The PDK used here is IHP SG13G2 with a modified .lib file: the timing, capacitance and power values were changed, while the .lef, .gds and wire RC files are unchanged. All results below are for the modified .lib, and differ from what the original PDK gives.

File: src/rtl/hazard_scoreboard_pkg.sv
// rtl/hazard_scoreboard_pkg.sv - shared types for the hazard scoreboard
package hazard_scoreboard_pkg;

  localparam int XLEN  = 64;
  localparam int REG_W = 5;

  typedef logic [REG_W-1:0] reg_idx_t;

  typedef enum logic [1:0] {
    K_ALU   = 2'd0,
    K_LOAD  = 2'd1,
    K_MULTI = 2'd2
  } wb_kind_t;

  typedef struct packed {
    logic            valid;
    reg_idx_t        dst;
    logic [XLEN-1:0] data;
  } fwd_data_t;

  typedef struct packed {
    logic     valid;
    reg_idx_t dst;
    wb_kind_t kind;
  } sb_slot_t;

  // A writer sitting in EX whose value cannot be forwarded this cycle.
  function automatic logic ex_result_pending(wb_kind_t kind, logic ex_busy);
    return (kind == K_LOAD) || ((kind == K_MULTI) && ex_busy);
  endfunction

endpackage

File: src/rtl/hazard_scoreboard_if.sv
// rtl/hazard_scoreboard_if.sv - pipeline-side bundle of the hazard scoreboard
interface hazard_scoreboard_if #(
  parameter int CNT_W = 32
);
  import hazard_scoreboard_pkg::*;

  logic            id_valid;
  reg_idx_t        id_rs1;
  reg_idx_t        id_rs2;
  logic            id_wen;
  reg_idx_t        id_rd;
  wb_kind_t        id_kind;
  logic            flush;
  logic            ex_busy;
  logic [XLEN-1:0] ex_result;
  logic            mem_stall;
  logic [XLEN-1:0] mem_result;
  logic [XLEN-1:0] mem_rdata;
  fwd_data_t       ex_fwd;
  fwd_data_t       mem_fwd;
  logic            stall_id;
  logic            stall_ex;
  logic            stall_mem;
  logic            wb_wen;
  reg_idx_t        wb_dst;
  logic [XLEN-1:0] wb_data;
  logic [CNT_W-1:0] stall_cnt;

  modport master (
    output id_valid, id_rs1, id_rs2, id_wen, id_rd, id_kind, flush,
           ex_busy, ex_result, mem_stall, mem_result, mem_rdata,
    input  ex_fwd, mem_fwd, stall_id, stall_ex, stall_mem,
           wb_wen, wb_dst, wb_data, stall_cnt
  );

  modport slave (
    input  id_valid, id_rs1, id_rs2, id_wen, id_rd, id_kind, flush,
           ex_busy, ex_result, mem_stall, mem_result, mem_rdata,
    output ex_fwd, mem_fwd, stall_id, stall_ex, stall_mem,
           wb_wen, wb_dst, wb_data, stall_cnt
  );

endinterface

File: src/rtl/hazard_scoreboard_match.sv
// rtl/hazard_scoreboard_match.sv - RAW hazard compare of one source register
module hazard_match
  import hazard_scoreboard_pkg::*;
(
  input  logic     id_valid,
  input  reg_idx_t rs,
  input  sb_slot_t ex_slot,
  input  sb_slot_t mem_slot,
  input  logic     ex_busy,
  input  logic     mem_stall,
  output logic     hazard
);

  logic ex_hit;
  logic mem_hit;

  always_comb begin
    ex_hit  = ex_slot.valid && (ex_slot.dst == rs) &&
              ex_result_pending(ex_slot.kind, ex_busy);
    mem_hit = mem_slot.valid && (mem_slot.dst == rs) &&
              (mem_slot.kind == K_LOAD) && mem_stall;
    hazard  = id_valid && (rs != '0) && (ex_hit || mem_hit);
  end

endmodule

File: src/rtl/hazard_scoreboard.sv
// rtl/hazard_scoreboard.sv - in-flight writer tracking, forwarding and stall generation
module hazard_scoreboard
  import hazard_scoreboard_pkg::*;
#(
  parameter int NREG  = 32,
  parameter int CNT_W = 32
) (
  input logic               clk,
  input logic               reset,
  hazard_scoreboard_if.slave sb
);

  localparam int IDX_W = $clog2(NREG);
  localparam sb_slot_t BUBBLE = '{valid: 1'b0, dst: '0, kind: K_ALU};

  sb_slot_t         ex_q, ex_d;
  sb_slot_t         mem_q, mem_d;
  sb_slot_t         wb_q, wb_d;
  logic [XLEN-1:0]  wb_data_q, wb_data_d;
  logic [CNT_W-1:0] stall_cnt_q, stall_cnt_d;

  logic            haz_rs1, haz_rs2;
  logic            stall_mem, stall_ex, stall_id;
  logic            id_alloc;
  logic [XLEN-1:0] mem_data;

  hazard_match u_match_rs1 (
    .id_valid (sb.id_valid),
    .rs       (sb.id_rs1),
    .ex_slot  (ex_q),
    .mem_slot (mem_q),
    .ex_busy  (sb.ex_busy),
    .mem_stall(sb.mem_stall),
    .hazard   (haz_rs1)
  );

  hazard_match u_match_rs2 (
    .id_valid (sb.id_valid),
    .rs       (sb.id_rs2),
    .ex_slot  (ex_q),
    .mem_slot (mem_q),
    .ex_busy  (sb.ex_busy),
    .mem_stall(sb.mem_stall),
    .hazard   (haz_rs2)
  );

  always_comb begin
    stall_mem = sb.mem_stall;
    stall_ex  = sb.mem_stall | sb.ex_busy;
    stall_id  = stall_ex | haz_rs1 | haz_rs2;
    id_alloc  = !stall_id && !sb.flush && sb.id_valid && sb.id_wen &&
                (sb.id_rd != IDX_W'(0));
    mem_data  = (mem_q.kind == K_LOAD) ? sb.mem_rdata : sb.mem_result;

    wb_d      = wb_q;
    wb_data_d = wb_data_q;
    if (!stall_mem) begin
      wb_d      = mem_q;
      wb_data_d = mem_data;
    end else begin
      wb_d.valid = 1'b0;
    end

    // EX held while MEM drains leaves a hole in MEM.
    if (!stall_ex)      mem_d = ex_q;
    else if (stall_mem) mem_d = mem_q;
    else                mem_d = BUBBLE;

    // A flush or RAW stall drops the ID instruction; a held EX keeps its entry.
    if (id_alloc)      ex_d = '{valid: 1'b1, dst: sb.id_rd, kind: sb.id_kind};
    else if (stall_ex) ex_d = ex_q;
    else               ex_d = BUBBLE;

    stall_cnt_d = stall_cnt_q + CNT_W'(stall_id);
  end

  always_ff @(posedge clk) begin
    if (reset) begin
      ex_q        <= BUBBLE;
      mem_q       <= BUBBLE;
      wb_q        <= BUBBLE;
      wb_data_q   <= '0;
      stall_cnt_q <= '0;
    end else begin
      ex_q        <= ex_d;
      mem_q       <= mem_d;
      wb_q        <= wb_d;
      wb_data_q   <= wb_data_d;
      stall_cnt_q <= stall_cnt_d;
    end
  end

  always_comb begin
    sb.stall_mem     = stall_mem;
    sb.stall_ex      = stall_ex;
    sb.stall_id      = stall_id;
    sb.ex_fwd.valid  = ex_q.valid && !ex_result_pending(ex_q.kind, sb.ex_busy);
    sb.ex_fwd.dst    = ex_q.dst;
    sb.ex_fwd.data   = sb.ex_result;
    sb.mem_fwd.valid = mem_q.valid && !((mem_q.kind == K_LOAD) && sb.mem_stall);
    sb.mem_fwd.dst   = mem_q.dst;
    sb.mem_fwd.data  = mem_data;
    sb.wb_wen        = wb_q.valid;
    sb.wb_dst        = wb_q.dst;
    sb.wb_data       = wb_data_q;
    sb.stall_cnt     = stall_cnt_q;
  end

endmodule
File: src/flat_wrapper.sv
// flat-port wrapper written by rule: the top's interface ports become plain ports
module hazard_scoreboard_flat import hazard_scoreboard_pkg::*;
#(
  parameter int NREG  = 32,
  parameter int CNT_W = 32
)
  (clk, reset, sb_id_valid, sb_id_rs1, sb_id_rs2, sb_id_wen, sb_id_rd, sb_id_kind, sb_flush, sb_ex_busy, sb_ex_result, sb_mem_stall, sb_mem_result, sb_mem_rdata, sb_ex_fwd, sb_mem_fwd, sb_stall_id, sb_stall_ex, sb_stall_mem, sb_wb_wen, sb_wb_dst, sb_wb_data, sb_stall_cnt);
  hazard_scoreboard_if #(.CNT_W(CNT_W)) sb_i ();
  input logic clk;
  input logic reset;
  input wire logic [$bits(sb_i.id_valid)-1:0] sb_id_valid;
  input wire logic [$bits(sb_i.id_rs1)-1:0] sb_id_rs1;
  input wire logic [$bits(sb_i.id_rs2)-1:0] sb_id_rs2;
  input wire logic [$bits(sb_i.id_wen)-1:0] sb_id_wen;
  input wire logic [$bits(sb_i.id_rd)-1:0] sb_id_rd;
  input wire logic [$bits(sb_i.id_kind)-1:0] sb_id_kind;
  input wire logic [$bits(sb_i.flush)-1:0] sb_flush;
  input wire logic [$bits(sb_i.ex_busy)-1:0] sb_ex_busy;
  input wire logic [$bits(sb_i.ex_result)-1:0] sb_ex_result;
  input wire logic [$bits(sb_i.mem_stall)-1:0] sb_mem_stall;
  input wire logic [$bits(sb_i.mem_result)-1:0] sb_mem_result;
  input wire logic [$bits(sb_i.mem_rdata)-1:0] sb_mem_rdata;
  output wire logic [$bits(sb_i.ex_fwd)-1:0] sb_ex_fwd;
  output wire logic [$bits(sb_i.mem_fwd)-1:0] sb_mem_fwd;
  output wire logic [$bits(sb_i.stall_id)-1:0] sb_stall_id;
  output wire logic [$bits(sb_i.stall_ex)-1:0] sb_stall_ex;
  output wire logic [$bits(sb_i.stall_mem)-1:0] sb_stall_mem;
  output wire logic [$bits(sb_i.wb_wen)-1:0] sb_wb_wen;
  output wire logic [$bits(sb_i.wb_dst)-1:0] sb_wb_dst;
  output wire logic [$bits(sb_i.wb_data)-1:0] sb_wb_data;
  output wire logic [$bits(sb_i.stall_cnt)-1:0] sb_stall_cnt;
  assign sb_i.id_valid = sb_id_valid;
  assign sb_i.id_rs1 = sb_id_rs1;
  assign sb_i.id_rs2 = sb_id_rs2;
  assign sb_i.id_wen = sb_id_wen;
  assign sb_i.id_rd = sb_id_rd;
  assign sb_i.id_kind = sb_id_kind;
  assign sb_i.flush = sb_flush;
  assign sb_i.ex_busy = sb_ex_busy;
  assign sb_i.ex_result = sb_ex_result;
  assign sb_i.mem_stall = sb_mem_stall;
  assign sb_i.mem_result = sb_mem_result;
  assign sb_i.mem_rdata = sb_mem_rdata;
  assign sb_ex_fwd = sb_i.ex_fwd;
  assign sb_mem_fwd = sb_i.mem_fwd;
  assign sb_stall_id = sb_i.stall_id;
  assign sb_stall_ex = sb_i.stall_ex;
  assign sb_stall_mem = sb_i.stall_mem;
  assign sb_wb_wen = sb_i.wb_wen;
  assign sb_wb_dst = sb_i.wb_dst;
  assign sb_wb_data = sb_i.wb_data;
  assign sb_stall_cnt = sb_i.stall_cnt;
  hazard_scoreboard #(.NREG(NREG), .CNT_W(CNT_W)) u_core (.clk(clk), .reset(reset), .sb(sb_i));
endmodule
File: config.mk
export PLATFORM = ihp-sg13g2
export DESIGN_NAME = hazard_scoreboard_flat
export DESIGN_NICKNAME = d
export VERILOG_FILES = /design/src/rtl/hazard_scoreboard_pkg.sv /design/src/rtl/hazard_scoreboard_if.sv /design/src/rtl/hazard_scoreboard_match.sv /design/src/rtl/hazard_scoreboard.sv /design/src/flat_wrapper.sv
export SDC_FILE = /design/constraint.sdc
export NUM_CORES = 1
export LEC_CHECK = 0
export ABC_AREA = 1
export BUFFER_PORTS_ARGS = -buffer_cell sg13g2_buf_2
export CAP_MARGIN = 20
export CORE_UTILIZATION = 46
export CTS_BUF_LIST = sg13g2_buf_16
export DETAILED_ROUTE_END_ITERATION = 10
export LIB_FILES = /design/modified/sg13g2_stdcell_typ_1p20V_25C.lib
export PLACE_DENSITY = 0.83
export SYNTH_ARGS = -nofsm -noshare
export SYNTH_HDL_FRONTEND = slang
export SYNTH_HIERARCHICAL = 1
export SYNTH_SLANG_ARGS = --single-unit
File: constraint.sdc
create_clock -name clk -period 2.3 [get_ports clk]
set_input_delay 0.69 -clock clk [delete_from_list [all_inputs] [get_ports clk]]
set_output_delay 0.69 -clock clk [all_outputs]
set_load 0.02 [all_outputs]
File: ihp-sg13g2_excerpts/config.mk
# Some lines of ihp-sg13g2/config.mk
# The design's config.mk overrides what is set with ?=.
export DONT_USE_CELLS += \
sg13g2_lgcp_1 \
sg13g2_sighold \
sg13g2_slgcp_1 \
sg13g2_dfrbp_2
export CORE_MARGIN ?= 17.5
export PLACE_DENSITY ?= 0.65
export MIN_ROUTING_LAYER    ?= Metal2
export MAX_ROUTING_LAYER    ?= Metal5
File: ihp-sg13g2_excerpts/tech.lef
# Some lines of ihp-sg13g2/lef/sg13g2_tech.lef
LAYER Metal1
  TYPE ROUTING ;
  DIRECTION HORIZONTAL ;
  PITCH 0.42 ;
  WIDTH 0.16 ;
END Metal1
LAYER Metal2
  TYPE ROUTING ;
  DIRECTION VERTICAL ;
  PITCH 0.48 ;
  WIDTH 0.20 ;
END Metal2
LAYER Metal3
  TYPE ROUTING ;
  DIRECTION HORIZONTAL ;
  PITCH 0.42 ;
  WIDTH 0.20 ;
END Metal3
LAYER Metal4
  TYPE ROUTING ;
  DIRECTION VERTICAL ;
  PITCH 0.48 ;
  WIDTH 0.20 ;
END Metal4
LAYER Metal5
  TYPE ROUTING ;
  DIRECTION HORIZONTAL ;
  PITCH 0.42 ;
  WIDTH 0.20 ;
END Metal5
# Some lines of ihp-sg13g2/lef/sg13g2_stdcell.lef
SITE CoreSite
  CLASS CORE ;
  SIZE 0.48 BY 3.78 ;
END CoreSite
File: ihp-sg13g2_excerpts/setRC.tcl
# Some lines of ihp-sg13g2/setRC.tcl
# Resistance in kohm and capacitance in pF, per um of wire. Final timing uses extracted values instead.
set_layer_rc -layer Metal2 -resistance 2.53519E-03 -capacitance 1.69121E-04
set_layer_rc -layer Metal3 -resistance 1.54329E-03 -capacitance 1.82832E-04
set_layer_rc -layer Metal4 -resistance 6.31424E-04 -capacitance 1.66454E-04
set_layer_rc -layer Metal5 -resistance 6.84051E-04 -capacitance 8.57431E-05
set_wire_rc -signal -resistance 2.07259E-03 -capacitance 1.73072E-04
set_wire_rc -clock -resistance 2.48603E-03 -capacitance 1.44812E-04
File: ihp-sg13g2_excerpts/modified/cells.lib
/* modified .lib: these are not the original PDK's values */
/* Excerpt of the modified library that the flow read. Cells: for some kinds of gate, the type with
   the most instances after synthesis (run 1). It also covers part of the worst setup path after
   layout (run 1). Delay tables are given for some arcs of that path, cut to the rows and columns
   near its slews and loads. The other tables are samples, cut to their first index points. Other
   cells, attributes and tables are omitted. */
/* /design/modified/sg13g2_stdcell_typ_1p20V_25C.lib (modified) */
library (sg13g2_stdcell_typ_1p20V_25C) {
  delay_model : table_lookup;
  capacitive_load_unit (1,pf);
  leakage_power_unit : "1pW";
  time_unit : "1ns";
  voltage_unit : "1V";
  input_threshold_pct_fall : 50;
  input_threshold_pct_rise : 50;
  nom_voltage : 1.2;
  output_threshold_pct_fall : 50;
  output_threshold_pct_rise : 50;
  slew_lower_threshold_pct_fall : 20;
  slew_lower_threshold_pct_rise : 20;
  slew_upper_threshold_pct_fall : 80;
  slew_upper_threshold_pct_rise : 80;
  power_lut_template (POWER_7x7ds1) {
    variable_1 : input_transition_time;
    variable_2 : total_output_net_capacitance;
  }
  lu_table_template (TIMING_DELAY_7x7ds1) {
    variable_1 : input_net_transition;
    variable_2 : total_output_net_capacitance;
  }
  power_lut_template (passive_POWER_7x1ds1) {
    variable_1 : input_transition_time;
  }
  cell (sg13g2_a21oi_1) {
    area : 9.072;
    cell_leakage_power : 62.9624;
    pin (Y) {
      direction : "output";
      function : "!((A1*A2)+B1)";
      max_capacitance : 0.3;
      timing () {
        related_pin : "A1";
        timing_sense : negative_unate;
        timing_type : combinational;
        cell_rise (TIMING_DELAY_7x7ds1) {
          index_1 ("0.0186, 0.0966");
          index_2 ("0.001, 0.0234, 0.039");
          values ( \
            "0.0342444, 0.130453, 0.196177", \
            "0.0530329, 0.154148, 0.220182" \
          );
        }
      }
    }
    pin (A1) {
      direction : "input";
      capacitance : 0.00262211;
    }
    pin (A2) {
      direction : "input";
      capacitance : 0.00265306;
    }
    pin (B1) {
      direction : "input";
      capacitance : 0.00250411;
    }
  }
  cell (sg13g2_buf_1) {
    area : 7.2576;
    cell_leakage_power : 40.8173;
    pin (X) {
      direction : "output";
      function : "A";
      max_capacitance : 0.3;
      timing () {
        related_pin : "A";
        timing_sense : positive_unate;
        timing_type : combinational;
        cell_fall (TIMING_DELAY_7x7ds1) {
          index_1 ("0.0186, 0.0966, 0.174");
          index_2 ("0.0234, 0.039");
          values ( \
            "0.140258, 0.185606", \
            "0.184777, 0.23021", \
            "0.212503, 0.258079" \
          );
        }
      }
      internal_power () {
        related_pin : "A";
        rise_power (POWER_7x7ds1) {
          index_1 ("0.0186, 0.0966");
          index_2 ("0.001, 0.0234, 0.039");
          values ( \
            "0.00382866, 0.00410336, 0.00409631", \
            "0.00364684, 0.003872, 0.00392346" \
          );
        }
      }
    }
    pin (A) {
      direction : "input";
      capacitance : 0.00217285;
    }
  }
  cell (sg13g2_buf_2) {
    area : 9.072;
    pin (X) {
      direction : "output";
      function : "A";
      max_capacitance : 0.6;
      timing () {
        related_pin : "A";
        timing_sense : positive_unate;
        timing_type : combinational;
        cell_fall (TIMING_DELAY_7x7ds1) {
          index_1 ("0.0186, 0.0966");
          index_2 ("0.001, 0.0468");
          values ( \
            "0.079362, 0.159338", \
            "0.126527, 0.208194" \
          );
        }
      }
    }
    pin (A) {
      direction : "input";
      capacitance : 0.00251449;
    }
  }
  cell (sg13g2_buf_8) {
    area : 23.5872;
    pin (X) {
      direction : "output";
      function : "A";
      max_capacitance : 2.4;
      timing () {
        related_pin : "A";
        timing_sense : positive_unate;
        timing_type : combinational;
        cell_fall (TIMING_DELAY_7x7ds1) {
          index_1 ("0.0186, 0.0966");
          index_2 ("0.001, 0.1872");
          values ( \
            "0.081953, 0.167159", \
            "0.130257, 0.217036" \
          );
        }
      }
    }
    pin (A) {
      direction : "input";
      capacitance : 0.00822315;
    }
  }
  cell (sg13g2_dfrbpq_1) {
    area : 48.9888;
    cell_leakage_power : 224.627;
    pin (Q) {
      direction : "output";
      function : "IQ";
      max_capacitance : 0.3;
      timing () {
        related_pin : "CLK";
        timing_sense : non_unate;
        timing_type : rising_edge;
        cell_rise (TIMING_DELAY_7x7ds1) {
          index_1 ("0.0186, 0.0966");
          index_2 ("0.001, 0.0234");
          values ( \
            "0.131302, 0.186107", \
            "0.162862, 0.21815" \
          );
        }
      }
    }
    pin (CLK) {
      direction : "input";
      capacitance : 0.00218805;
      internal_power () {
        rise_power (passive_POWER_7x1ds1) {
          index_1 ("0.0186, 0.0966, 0.174");
          values ( \
            "0.00773276, 0.00746235, 0.00748083" \
          );
        }
      }
    }
    pin (D) {
      direction : "input";
      capacitance : 0.0011215;
    }
    pin (RESET_B) {
      direction : "input";
      capacitance : 0.00401846;
    }
    ff (IQ,IQN) {
      clear : "RESET_B'";
      clocked_on : "CLK";
      next_state : "D";
    }
  }
  cell (sg13g2_inv_1) {
    area : 5.4432;
    cell_leakage_power : 28.9815;
    pin (Y) {
      direction : "output";
      function : "!(A)";
      max_capacitance : 0.3;
      timing () {
        related_pin : "A";
        timing_sense : negative_unate;
        timing_type : combinational;
        cell_fall (TIMING_DELAY_7x7ds1) {
          index_1 ("0.0966, 0.174, 0.3294, 0.6408");
          index_2 ("0.001, 0.0234");
          values ( \
            "0.0424621, 0.1261", \
            "0.0539353, 0.162528", \
            "0.0684459, 0.217039", \
            "0.0883459, 0.297558" \
          );
        }
      }
    }
    pin (A) {
      direction : "input";
      capacitance : 0.00223661;
    }
  }
  cell (sg13g2_nand2b_1) {
    area : 9.072;
    cell_leakage_power : 77.1708;
    pin (Y) {
      direction : "output";
      function : "!(!A_N*B)";
      max_capacitance : 0.3;
      timing () {
        related_pin : "B";
        timing_sense : negative_unate;
        timing_type : combinational;
        cell_fall (TIMING_DELAY_7x7ds1) {
          index_1 ("0.0186, 0.0966");
          index_2 ("0.001, 0.0234");
          values ( \
            "0.0253631, 0.088779", \
            "0.0409833, 0.112537" \
          );
        }
      }
    }
    pin (A_N) {
      direction : "input";
      capacitance : 0.00253366;
    }
    pin (B) {
      direction : "input";
      capacitance : 0.00341867;
    }
  }
  cell (sg13g2_nor2_1) {
    area : 7.2576;
    cell_leakage_power : 58.0465;
    pin (Y) {
      direction : "output";
      function : "!(A+B)";
      max_capacitance : 0.3;
      timing () {
        related_pin : "A";
        timing_sense : negative_unate;
        timing_type : combinational;
        cell_rise (TIMING_DELAY_7x7ds1) {
          index_1 ("0.0186, 0.0966, 0.174");
          index_2 ("0.001, 0.0234, 0.039");
          values ( \
            "0.049918, 0.205771, 0.312608", \
            "0.0780766, 0.242808, 0.350004", \
            "0.0933769, 0.275123, 0.383687" \
          );
        }
      }
    }
    pin (A) {
      direction : "input";
      capacitance : 0.00273661;
    }
    pin (B) {
      direction : "input";
      capacitance : 0.00262715;
    }
  }
  cell (sg13g2_o21ai_1) {
    area : 9.072;
    cell_leakage_power : 46.8568;
    pin (Y) {
      direction : "output";
      function : "!((A1+A2)*B1)";
      max_capacitance : 0.3;
      timing () {
        related_pin : "A2";
        timing_sense : negative_unate;
        timing_type : combinational;
        cell_rise (TIMING_DELAY_7x7ds1) {
          index_1 ("0.0966, 0.174, 0.3294");
          index_2 ("0.001, 0.0234, 0.039");
          values ( \
            "0.0958082, 0.274671, 0.39209", \
            "0.118311, 0.312607, 0.430503", \
            "0.150775, 0.383126, 0.507971" \
          );
        }
      }
      internal_power () {
        related_pin : "B1";
        rise_power (POWER_7x7ds1) {
          index_1 ("0.0186, 0.0966, 0.174");
          index_2 ("0.001, 0.0234");
          values ( \
            "0.001519, 0.00197964", \
            "0.00138144, 0.00176794", \
            "0.00151444, 0.00163819" \
          );
        }
      }
    }
    pin (A1) {
      direction : "input";
      capacitance : 0.00313554;
    }
    pin (A2) {
      direction : "input";
      capacitance : 0.00310676;
    }
    pin (B1) {
      direction : "input";
      capacitance : 0.00298496;
    }
  }
  cell (sg13g2_or2_1) {
    area : 9.072;
    cell_leakage_power : 45.958;
    pin (X) {
      direction : "output";
      function : "(A+B)";
      max_capacitance : 0.3;
      timing () {
        related_pin : "A";
        timing_sense : positive_unate;
        timing_type : combinational;
        cell_rise (TIMING_DELAY_7x7ds1) {
          index_1 ("0.0186, 0.0966");
          index_2 ("0.001, 0.0234, 0.039");
          values ( \
            "0.042275, 0.0917557, 0.124331", \
            "0.0701478, 0.120021, 0.152636" \
          );
        }
      }
    }
    pin (A) {
      direction : "input";
      capacitance : 0.00214781;
    }
    pin (B) {
      direction : "input";
      capacitance : 0.00199849;
    }
  }
  cell (sg13g2_tiehi) {
    area : 7.2576;
    cell_leakage_power : 31.9364;
    pin (L_HI) {
      direction : "output";
      function : "1";
    }
  }
}
(results with the modified .lib)
**The excerpt's cells in the synthesized netlist (run 1)**

Cells by type:

| cell | number | area (um^2) |
|---|---|---|
| o21ai_1 | 145 | 1,315.4 |
| inv_1 | 121 | 658.6 |
| dfrbpq_1 | 118 | 5,780.7 |
| buf_1 | 117 | 849.1 |
| a21oi_1 | 87 | 789.3 |
| nand2b_1 | 85 | 771.1 |
| nor2_1 | 39 | 283.0 |
| buf_2 | 2 | 18.1 |
| or2_1 | 1 | 9.1 |
| tiehi | 1 | 7.3 |
| types not in the excerpt (16) | 173 | 1,592.6 |
| all cells | 889 | 12,074.3 |

**Cell delays on the worst setup path of the routed design (run 1)**

Extracted parasitics: loads include the wires, and delays are computed at the effective capacitance, not at the whole load.

- Path type: flip-flop to output port
- Clock arrival at the launching flip-flop: 0.3775 ns

Arc by arc:

| cell | arc | edge in and out | input wire delay (ns) | input slew (ns) | load capacitance (pF) | cell delay (ns) |
|---|---|---|---|---|---|---|
| dfrbpq_1 | CLK -> Q | rise -> rise | 0.0000 | 0.0240 | 0.0195 | 0.1787 |
| nand2b_1 | B -> Y | rise -> fall | 0.0002 | 0.0727 | 0.0091 | 0.0610 |
| buf_8 | A -> X | fall -> fall | 0.0000 | 0.0457 | 0.0523 | 0.1207 |
| buf_2 | A -> X | fall -> fall | 0.0043 | 0.0458 | 0.0254 | 0.1386 |
| buf_1 | A -> X | fall -> fall | 0.0001 | 0.0662 | 0.0312 | 0.1900 |
| o21ai_1 | A2 -> Y | fall -> rise | 0.0002 | 0.1331 | 0.0144 | 0.2179 |
| inv_1 | A -> Y | rise -> fall | 0.0000 | 0.1968 | 0.0040 | 0.0711 |
| buf_2 | A -> X | fall -> fall | 0.0000 | 0.0505 | 0.0240 | 0.1389 |

- Arrival time: 1.4997 ns
- Data required time: 1.6100 ns
- Setup slack: 0.1103 ns

(results with the modified .lib)
==> results of run 1 <==
-- final cells by class --
cell class                 count  area [µm²]  share of cell area
clock buffer                  49        2220               0.123
inverter                     145         862              0.0478
sequential                   118        5780               0.320
timing repair buffer         415        3720               0.206
clock inverter                10        54.4             0.00302
multi-input combinational    505        4540               0.252
tie                          118         856              0.0475
-- power groups by stage --
stage	Clock (mW)	Sequential (mW)	Combinational, mW
after floorplan	0	2.09	0.237
after global placement	0	2.05	0.444
after detailed placement	0	2.06	0.453
after CTS	3.00	2.04	0.457
after global routing	3.11	2.05	0.512
final	2.97	2.04	0.462
-- state kept, by name (all words and copies together), names as in the netlist --
| name | cells |
|---|---|
| u_core/sb.wb_wen | 1 |
| u_core/mem_q | 3 |
| u_core/sb.wb_dst | 5 |
| u_core/sb.stall_cnt | 32 |
| u_core/sb.wb_data | 64 |
| u_core/sb.mem_fwd | 5 |
| u_core/sb.ex_fwd | 5 |
| u_core/ex_q | 3 |
-- cell usage in the layout (no fill, tap or decap), types with 4 or more instances in the layout --
cell type and count:
buf_16 49, dfrbpq_1 118, buf_1 66, nand2b_1 85, nand3_1 17, inv_2 16, nand4_1 16, nor2_1 39
a21oi_1 87, nor3_1 14, buf_2 341, nand2_2 11, inv_1 131, buf_4 4, tiehi 118, o21ai_1 145
a22oi_1 13, inv_4 8, nor2_2 6, nand2_1 58, nand3b_1 5, buf_8 4
-- tightest hold or removal path, cell delays in order (launching register included) --
cell and delay [ns]:
dfrbpq_1 0.14, inv_1 0.03, a21oi_1 0.04
-- cell families (layout without fill, tap and decap cells) --
kind of cell	Yosys count	count (layout)	share of synthesized area
other	1	118	0.000601
buffers and inverters	265	619	0.144
AOI/OAI and AO/OA	250	250	0.192
and+or+nand+nor	255	255	0.184
DFF	118	118	0.479
-- routing by layer --
| layer | track usage | share of wire | vias up |
|---|---|---|---|
| Metal4 | 0.00903 | 0.068 | 2 |
| Metal1 | - | - | 3709 |
| Metal2 | 0.303 | 0.52 | 3302 |
| Metal3 | 0.176 | 0.42 | 321 |
| Metal5 | 0 | 0.000028 | - |
-- worst paths after layout --
path,end,depth (start not counted)
hold / removal,u_core/sb.wb_dst[0],2
hold reg to reg,u_core/sb.wb_dst[0],2
setup / recovery,sb_mem_fwd[58],7
setup reg to reg,u_core/sb.stall_cnt[30],21
-- what timing repair did --
item	4_1_cts	5_1_grt
setup buffers	1	5
setup endpoints to repair	8	15
gates cloned	0	0
gates resized for setup	1	5
pin swaps	1	6
hold endpoints to repair	0	0
==> reports/results.tsv, run 1 <==
metric	value	unit
cell_by_cell_trace_of_the_critical_path	nand2b_1 > buf_8 > buf_2 > buf_1 > o21ai_1 > inv_1 > buf_2	
preCtsSetupSlack	0.00112	ns
timing.final.ws_setup	0.110	ns
clock-skew-final	0.00443	ns
dpl.hpwl	29.0	mm
first_pass_iters	5	
crit_path_start	u_core/mem_q[0]	
synth_area_leaders	dfrbpq_1, o21ai_1, buf_1, a21oi_1, nand2b_1	
synth.most_common_cell	o21ai_1	
worst-slew-pin-transition	0.246	ns
p_sw_frac	0.227	
route.layer.metal2.wl	18.2	mm
cts_tree	built	
yosysTopAreaCellShare	0.479	
synth.distinct_cells	26	
synth_seq_cells	118	
violations	fanout limit	
io_pins	461	
detailed_route_via_count	7334	
worstReg2RegStart	u_core/sb.ex_fwd[65]	
crit_required	1.61	ns
report.final.slew_viol_count	0	
setup-violations-final	0	
wl_metal3	14.8	mm
cts_sinks	118	
setup_total_negative_slack	0	ns
largest_voltage_drop_on_the_vdd_net	17.2	mV
synth.largest_area_cell	dfrbpq_1	
setup.worst_path.class	reg -> out	
cts_root_buffer	buf_16	
critical_path.endpoint_type	output pin	
cpPeakStageDelay	0.22	ns
remaining_drc_errors	0	
grt_max_degree	17	
period_minus_slack	2.19	ns
dpl-instance-area	15700	µm²
critical_path.most_common_cell	buf_2	
p_leak	309	nW
htree_levels	5	
slew_headroom	0.902	
critical-path-top-delay-family	buffers and inverters	
chipHeight	197	µm
power_density	304	nW/µm²
netlist_area	12100	µm²
first_global_vias	7176	
clk_latency	0.38	ns
tapcell.inserted	0	
power.combinational.fraction	0.084	
metal4_wirelength	2.39	mm
detail-route-antenna-nets	0	
number_of_antenna_violations_at_the_first_check_in_global_routing	0	
status	finished, violations left	
dr.first_iter.drc_count	558	
post-route-cell-area	18000	µm²
p_int	4.23	mW
worst_setup_hold_path_clk_slew	0.03	ns
grt_setup_unrepaired	no	
ctsLongestPathBuffers	3	
period_utilisation_layout	0.952	
filler_cell_count	1221	
viasPerCell	5.39	
antenna-diode-count	0	
synth_top_cells_by_count	o21ai_1, inv_1, dfrbpq_1, buf_1, a21oi_1	
synthesis.area_per_instance	13.6	µm²
netSwitchingPower	1.24	mW
fanout_violations	1	
max_fclk	457	MHz
nets	1568	
share_of_the_core_filled_with_cells	0.705	
worstPathMaxFanout	7	
ys_dominant_reg_cell	dfrbpq_1	
syn_to_final_growth	49.4	%
min-delay-path-class	reg -> reg	
crit_path_top_delay_cell	o21ai_1	
initial_core_util	0.472	
timing.critical_path.from_type	register	
cts-buffers-inserted	49	
finalWeightedCongestion	0.647	
rows	42	
worst-r2r-setup-slack	0.43	ns
worst_hold_slack	0.240	ns
drt-total-wl	35.4	mm
die_area	38800	µm²
placement.io_buffers	332	
seq_power_share	0.373	
layoutNonFillerInstCount	1360	
dieWidth	197	µm
cts_hold_buf	0	
timing.max_cap.violations	0	
grtUsageTotal	0.118	
routed_wire_length_per_instance	26.0	µm
worst-path-buf-inv	5	
timing.hold.worst.start	u_core/sb.wb_dst[0]	
globalRoute.totalOverflow	0	
power	5.48	mW
timing_hold_violations_final	0	
power.share.clock	0.543	
drive_above_1_share	0.326	
placed_cells	1295	
synthCells	889	
yosysWarningCount	6	
grt_first_pass_wirelength	51.6	mm
synth_seq_area_share	0.479	
core-area	25600	µm²
cp_data_arrival_time	1.50	ns
(Power assumes the default switching activity.)
==> run 2: changes to the inputs <==
--- a/config.mk
+++ b/config.mk
@@ -13,6 +13,8 @@
 export DETAILED_ROUTE_END_ITERATION = 10
 export LIB_FILES = /design/modified/sg13g2_stdcell_typ_1p20V_25C.lib
 export PLACE_DENSITY = 0.83
+export SETUP_SLACK_MARGIN = 0.2
+export SLEW_MARGIN = 20
 export SYNTH_ARGS = -nofsm -noshare
 export SYNTH_HDL_FRONTEND = slang
 export SYNTH_HIERARCHICAL = 1
(results with the modified .lib)
==> reports/results.tsv, run 2 (synthesis gave the netlist of run 1 again) <==
metric	value	unit
cts_tree	built	
grt_first_pass_wirelength	53.6	mm
timing.final.ws_setup	-0.0499	ns
antenna-diode-count	0	
max_fclk	426	MHz
period_minus_slack	2.35	ns
layout.cells.most_common_list	buf_2, buf_1, o21ai_1	
register_area	5780	µm²
number_of_antenna_violations_at_the_first_check_in_global_routing	0	
slew_headroom	0.894	
globalRoute.totalOverflow	0	
ctsLongestPathBuffers	3	
min-delay-path-class	reg -> reg	
worst-slew-pin-transition	0.265	ns
worst-r2r-setup-slack	-0.05	ns
worstReg2RegStart	u_core/mem_q[1]	
cts_hold_buf	0	
dieWidth	197	µm
worst_setup_hold_path_clk_slew	0.03	ns
chipHeight	197	µm
cts_root_buffer	buf_16	
placement.io_buffers	332	
routed_wire_length_per_instance	29.7	µm
initial_core_util	0.472	
dr.first_iter.drc_count	925	
rr_endpoint	u_core/sb.wb_data[6]	
largest_reg_flops	64	
multiInputGateArea	4550	µm²
grt_setup_unrepaired	yes	
htree_levels	5	
violations	fanout limit, setup timing	
status	finished, violations left	
rows	42	
setup-violations-final	1	
clk_latency	0.38	ns
detail-route-antenna-nets	0	
fanout_violations	1	
detailed_route_via_count	8635	
post-route-cell-area	20100	µm²
worst_hold_slack	0.240	ns
preCtsSetupSlack	0.00112	ns
first_pass_iters	5	
drive_above_1_share	0.328	
report.final.slew_viol_count	0	
crit_required	2.57	ns
setup.worst_path.class	reg -> reg	
syn_to_final_growth	66.6	%
worstPathMaxFanout	4	
grt_max_degree	17	
period_utilisation_layout	1.02	
timing.max_cap.violations	0	
first_global_vias	7452	
timing.hold.worst.start	u_core/sb.wb_dst[0]	
timing_hold_violations_final	0	
cts-buffers-inserted	49	
grtUsageTotal	0.123	
io_pins	461	
final_common_cell	buf_2	
finalWeightedCongestion	0.647	
drt-total-wl	44.0	mm
largest_voltage_drop_on_the_vdd_net	11.0	mV
cp_data_arrival_time	2.62	ns
p_leak	269	nW
hold-path-cell-count	2	
timing.critical_path.from_type	register	
remaining_drc_errors	0	
clock-skew-final	0.00598	ns
worstHoldEndpoint	u_core/sb.wb_dst[0]	
core-area	25600	µm²
die_area	38800	µm²
dpl-instance-area	15700	µm²
power_density	280	nW/µm²
viasPerCell	5.81	
nets	1693	
cts_sinks	118	
filler_cell_count	940	
tapcell.inserted	0	
dpl.hpwl	29.0	mm
critical_path.endpoint_type	register	
r2r_cell_count	20	
## run 2: cell type report
type,count,area share
Clock buffer,49,0.110
Clock inverter,10,0.00271
Inverter,145,0.0441
Multi-Input combinational cell,505,0.226
Sequential cell,118,0.287
Tie cell,118,0.0426
Timing Repair Buffer,540,0.287
## run 2: what timing repair did
| action | in CTS | in global routing |
|---|---|---|
| cloned | 0 | 0 |
| endpoints found under the hold margin | 0 | 0 |
| resized for setup | 26 | 112 |
| endpoints found under the setup margin | 61 | 70 |
| setup buffers | 63 | 68 |
| pin swaps | 23 | 56 |
## run 2: worst max path at each step
| stage | start | to | slack (ns) | depth (start not counted) |
|---|---|---|---|---|
| 2_1_floorplan | sb_mem_stall | sb_mem_fwd[69] | 0.26 | 5 |
| 3_3_place_gp | sb_id_rs2[3] | u_core/sb.stall_cnt[30] | 0.05 | 22 |
| 3_5_place_dp | sb_id_rs2[3] | u_core/sb.stall_cnt[30] | 0.001 | 22 |
| 4_1_cts | u_core/mem_q[1] | sb_mem_fwd[39] | 0.15 | 9 |
| 5_1_grt | u_core/mem_q[1] | u_core/sb.wb_data[6] | -0.13 | 20 |
| 6_report | u_core/mem_q[1] | u_core/sb.wb_data[6] | -0.05 | 20 |
## run 2: per-layer routing
metal	part of all wire	GRT usage	wire length, µm
Metal5	0.00016	0	7
Metal4	0.12	0.0133	5270
Metal3	0.37	0.179	16500
Metal2	0.51	0.314	22300
## run 2: stage by stage
stage / std cells / power (mW) / TNS, ns / utilization
floorplan: 1006 / 2.33 / 0 / -
global placement: 1294 / 2.50 / 0 / 0.612
detailed placement: 1295 / 2.51 / 0 / 0.613
CTS: 1417 / 5.52 / 0 / 0.726
global route: 1485 / 5.82 / -1.05 / 0.786
finish: 1485 / 5.64 / -0.0499 / 0.786
## run 2: power breakdown
group | switching, mW | internal (mW) | total [mW]
Combinational | 0.366 | 0.211 | 0.577
Clock | 0.950 | 2.07 | 3.02
Sequential | 0.0370 | 2.01 | 2.05
## run 2: worst max-delay path, cell delays in order (launching register included)
cell      delay, ns
dfrbpq_2       0.15
nand2b_1       0.07
buf_8          0.12
buf_16         0.11
buf_16         0.09
o21ai_1        0.22
buf_1          0.17
buf_1          0.10
buf_1          0.10
buf_1          0.10
buf_1          0.10
buf_2          0.11
buf_2          0.10
buf_2          0.09
buf_2          0.09
buf_2          0.09
buf_2          0.10
buf_1          0.09
buf_1          0.09
buf_1          0.10
a21oi_1        0.05
==> run 3: changes to the inputs <==
--- a/config.mk
+++ b/config.mk
@@ -8,11 +8,10 @@
 export ABC_AREA = 1
 export BUFFER_PORTS_ARGS = -buffer_cell sg13g2_buf_2
 export CAP_MARGIN = 20
-export CORE_UTILIZATION = 46
-export CTS_BUF_LIST = sg13g2_buf_16
+export CORE_UTILIZATION = 49
 export DETAILED_ROUTE_END_ITERATION = 10
 export LIB_FILES = /design/modified/sg13g2_stdcell_typ_1p20V_25C.lib
-export PLACE_DENSITY = 0.83
+export PLACE_DENSITY = 0.88
 export SETUP_SLACK_MARGIN = 0.2
 export SLEW_MARGIN = 20
 export SYNTH_ARGS = -nofsm -noshare
==> constraint.sdc (replaced) <==
create_clock -name clk -period 2.9 [get_ports clk]
set_input_delay 0.87 -clock clk [delete_from_list [all_inputs] [get_ports clk]]
set_output_delay 0.87 -clock clk [all_outputs]
set_load 0.02 [all_outputs]
(results with the modified .lib)
==> reports/results.tsv, run 3 (synthesis gave the netlist of run 1 again) <==
metric	value	unit
min-delay-path-class	reg -> reg	
crit_path_start	u_core/mem_q[1]	
clk_latency	0.49	ns
worst_setup_hold_path_clk_slew	0.03	ns
slew_headroom	0.899	
violations	fanout limit	
largest_voltage_drop_on_the_vdd_net	12.9	mV
routed_wire_length_per_instance	26.3	µm
first_pass_iters	4	
p_leak	286	nW
grt_first_pass_wirelength	51.8	mm
register_area	5780	µm²
number_of_antenna_violations_at_the_first_check_in_global_routing	0	
layoutNonFillerInstCount	1351	
clock-skew-final	0.00928	ns
fanout_violations	1	
status	finished, violations left	
core-area	24300	µm²
period_minus_slack	2.58	ns
detail-route-antenna-nets	0	
cts_tree	built	
detailed_route_via_count	7345	
crit_required	2.03	ns
globalRoute.totalOverflow	0	
dr.first_iter.drc_count	447	
largest_reg_flops	64	
hold-path-cell-count	2	
setup_total_negative_slack	0	ns
ctsLongestPathBuffers	3	
viasPerCell	5.44	
timing.max_cap.violations	0	
worst-r2r-setup-slack	0.99	ns
grtUsageTotal	0.125	
rr_endpoint	u_core/sb.stall_cnt[30]	
dieWidth	192	µm
htree_levels	5	
finalWeightedCongestion	0.645	
first_global_vias	7110	
power_density	214	nW/µm²
max_fclk	388	MHz
report.final.slew_viol_count	0	
cts_root_buffer	buf_8	
placement.io_buffers	332	
final_common_cell	buf_2	
setup-violations-final	0	
nets	1559	
rows	41	
die_area	36900	µm²
r2r_cell_count	21	
cp_data_arrival_time	1.71	ns
filler_cell_count	1149	
setup.worst_path.class	reg -> out	
grt_setup_unrepaired	no	
timing_hold_violations_final	0	
period_utilisation_layout	0.889	
setup.worst_path.end	sb_mem_fwd[12]	
layout.cells.most_common_list	buf_2, o21ai_1, inv_1	
worstReg2RegStart	u_core/sb.ex_fwd[65]	
cts_sinks	118	
placed_cells	1285	
remaining_drc_errors	0	
worst-slew-pin-transition	0.253	ns
tapcell.inserted	0	
worstPathMaxFanout	8	
cts-buffers-inserted	49	
drive_above_1_share	0.324	
dpl.hpwl	28.7	mm
drt-total-wl	35.5	mm
io_pins	461	
antenna-diode-count	0	
initial_core_util	0.498	
grt_max_degree	17	
multiInputGateArea	4550	µm²
timing.critical_path.from_type	register	
syn_to_final_growth	42.5	%
critical_path.endpoint_type	output pin	
chipHeight	192	µm
-- run 3: final cells by class --
type	instances	area share
Multi-Input combinational cell	505	0.264
Clock inverter	10	0.00316
Clock buffer	49	0.0874
Sequential cell	118	0.336
Tie cell	118	0.0498
Inverter	145	0.0501
Timing Repair Buffer	406	0.209
-- run 3: what timing repair did --
item                                    4_1_cts  5_1_grt
pin swaps                                     3        6
gates resized for setup                       0       10
setup buffers                                 3        4
hold buffers                                  0        0
endpoints found under the setup margin       13       31
gates cloned                                  0        0
-- run 3: power breakdown --
part | switching (mW) | total, mW | internal (mW)
clock network | 0.596 | 1.70 | 1.11
registers | 0.0257 | 1.62 | 1.59
logic | 0.245 | 0.365 | 0.120
-- run 3: worst max-delay path, cell delays in order, from the launching register on --
cell      delay (ns)
dfrbpq_1        0.17
nand2b_2        0.11
buf_4           0.15
buf_1           0.18
buf_2           0.18
o21ai_1         0.19
inv_1           0.09
buf_2           0.15
-- run 3: metrics by stage --
step / power (mW) / utilization / hold WS, ns / cell area [µm²] / worst slack [ns]
2_1_floorplan: 1.85 / - / 0.236 / 12900 / 0.503
3_3_place_gp: 1.98 / 0.642 / 0.229 / 15600 / 0.464
3_5_place_dp: 1.99 / 0.642 / 0.237 / 15600 / 0.348
4_1_cts: 3.70 / 0.707 / 0.245 / 17100 / 0.198
5_1_grt: 3.83 / 0.709 / 0.262 / 17200 / 0.205
6_report: 3.68 / 0.709 / 0.242 / 17200 / 0.322
-- run 3: per-layer routing --
| metal | GRT usage | vias to the layer above | part of all wire | wire [µm] |
|---|---|---|---|---|
| Metal2 | 0.319 | 3334 | 0.52 | 18500 |
| Metal4 | 0.00376 | 0 | 0.052 | 1840 |
| Metal3 | 0.191 | 336 | 0.43 | 15200 |
| Metal1 | - | 3675 | - | - |
| Metal5 | 0 | - | 0 | 0 |
-- run 3: worst min-delay path by stage --
stage | startpoint | end | slack, ns
3_5_place_dp | u_core/sb.wb_dst[1] | u_core/sb.wb_dst[1] | 0.24
5_1_grt | u_core/sb.wb_dst[2] | u_core/sb.wb_dst[2] | 0.26
2_1_floorplan | u_core/mem_q[7] | u_core/sb.wb_wen | 0.24
6_report | u_core/sb.wb_dst[1] | u_core/sb.wb_dst[1] | 0.24
3_3_place_gp | u_core/sb.wb_dst[1] | u_core/sb.wb_dst[1] | 0.23
4_1_cts | u_core/sb.wb_dst[1] | u_core/sb.wb_dst[1] | 0.24
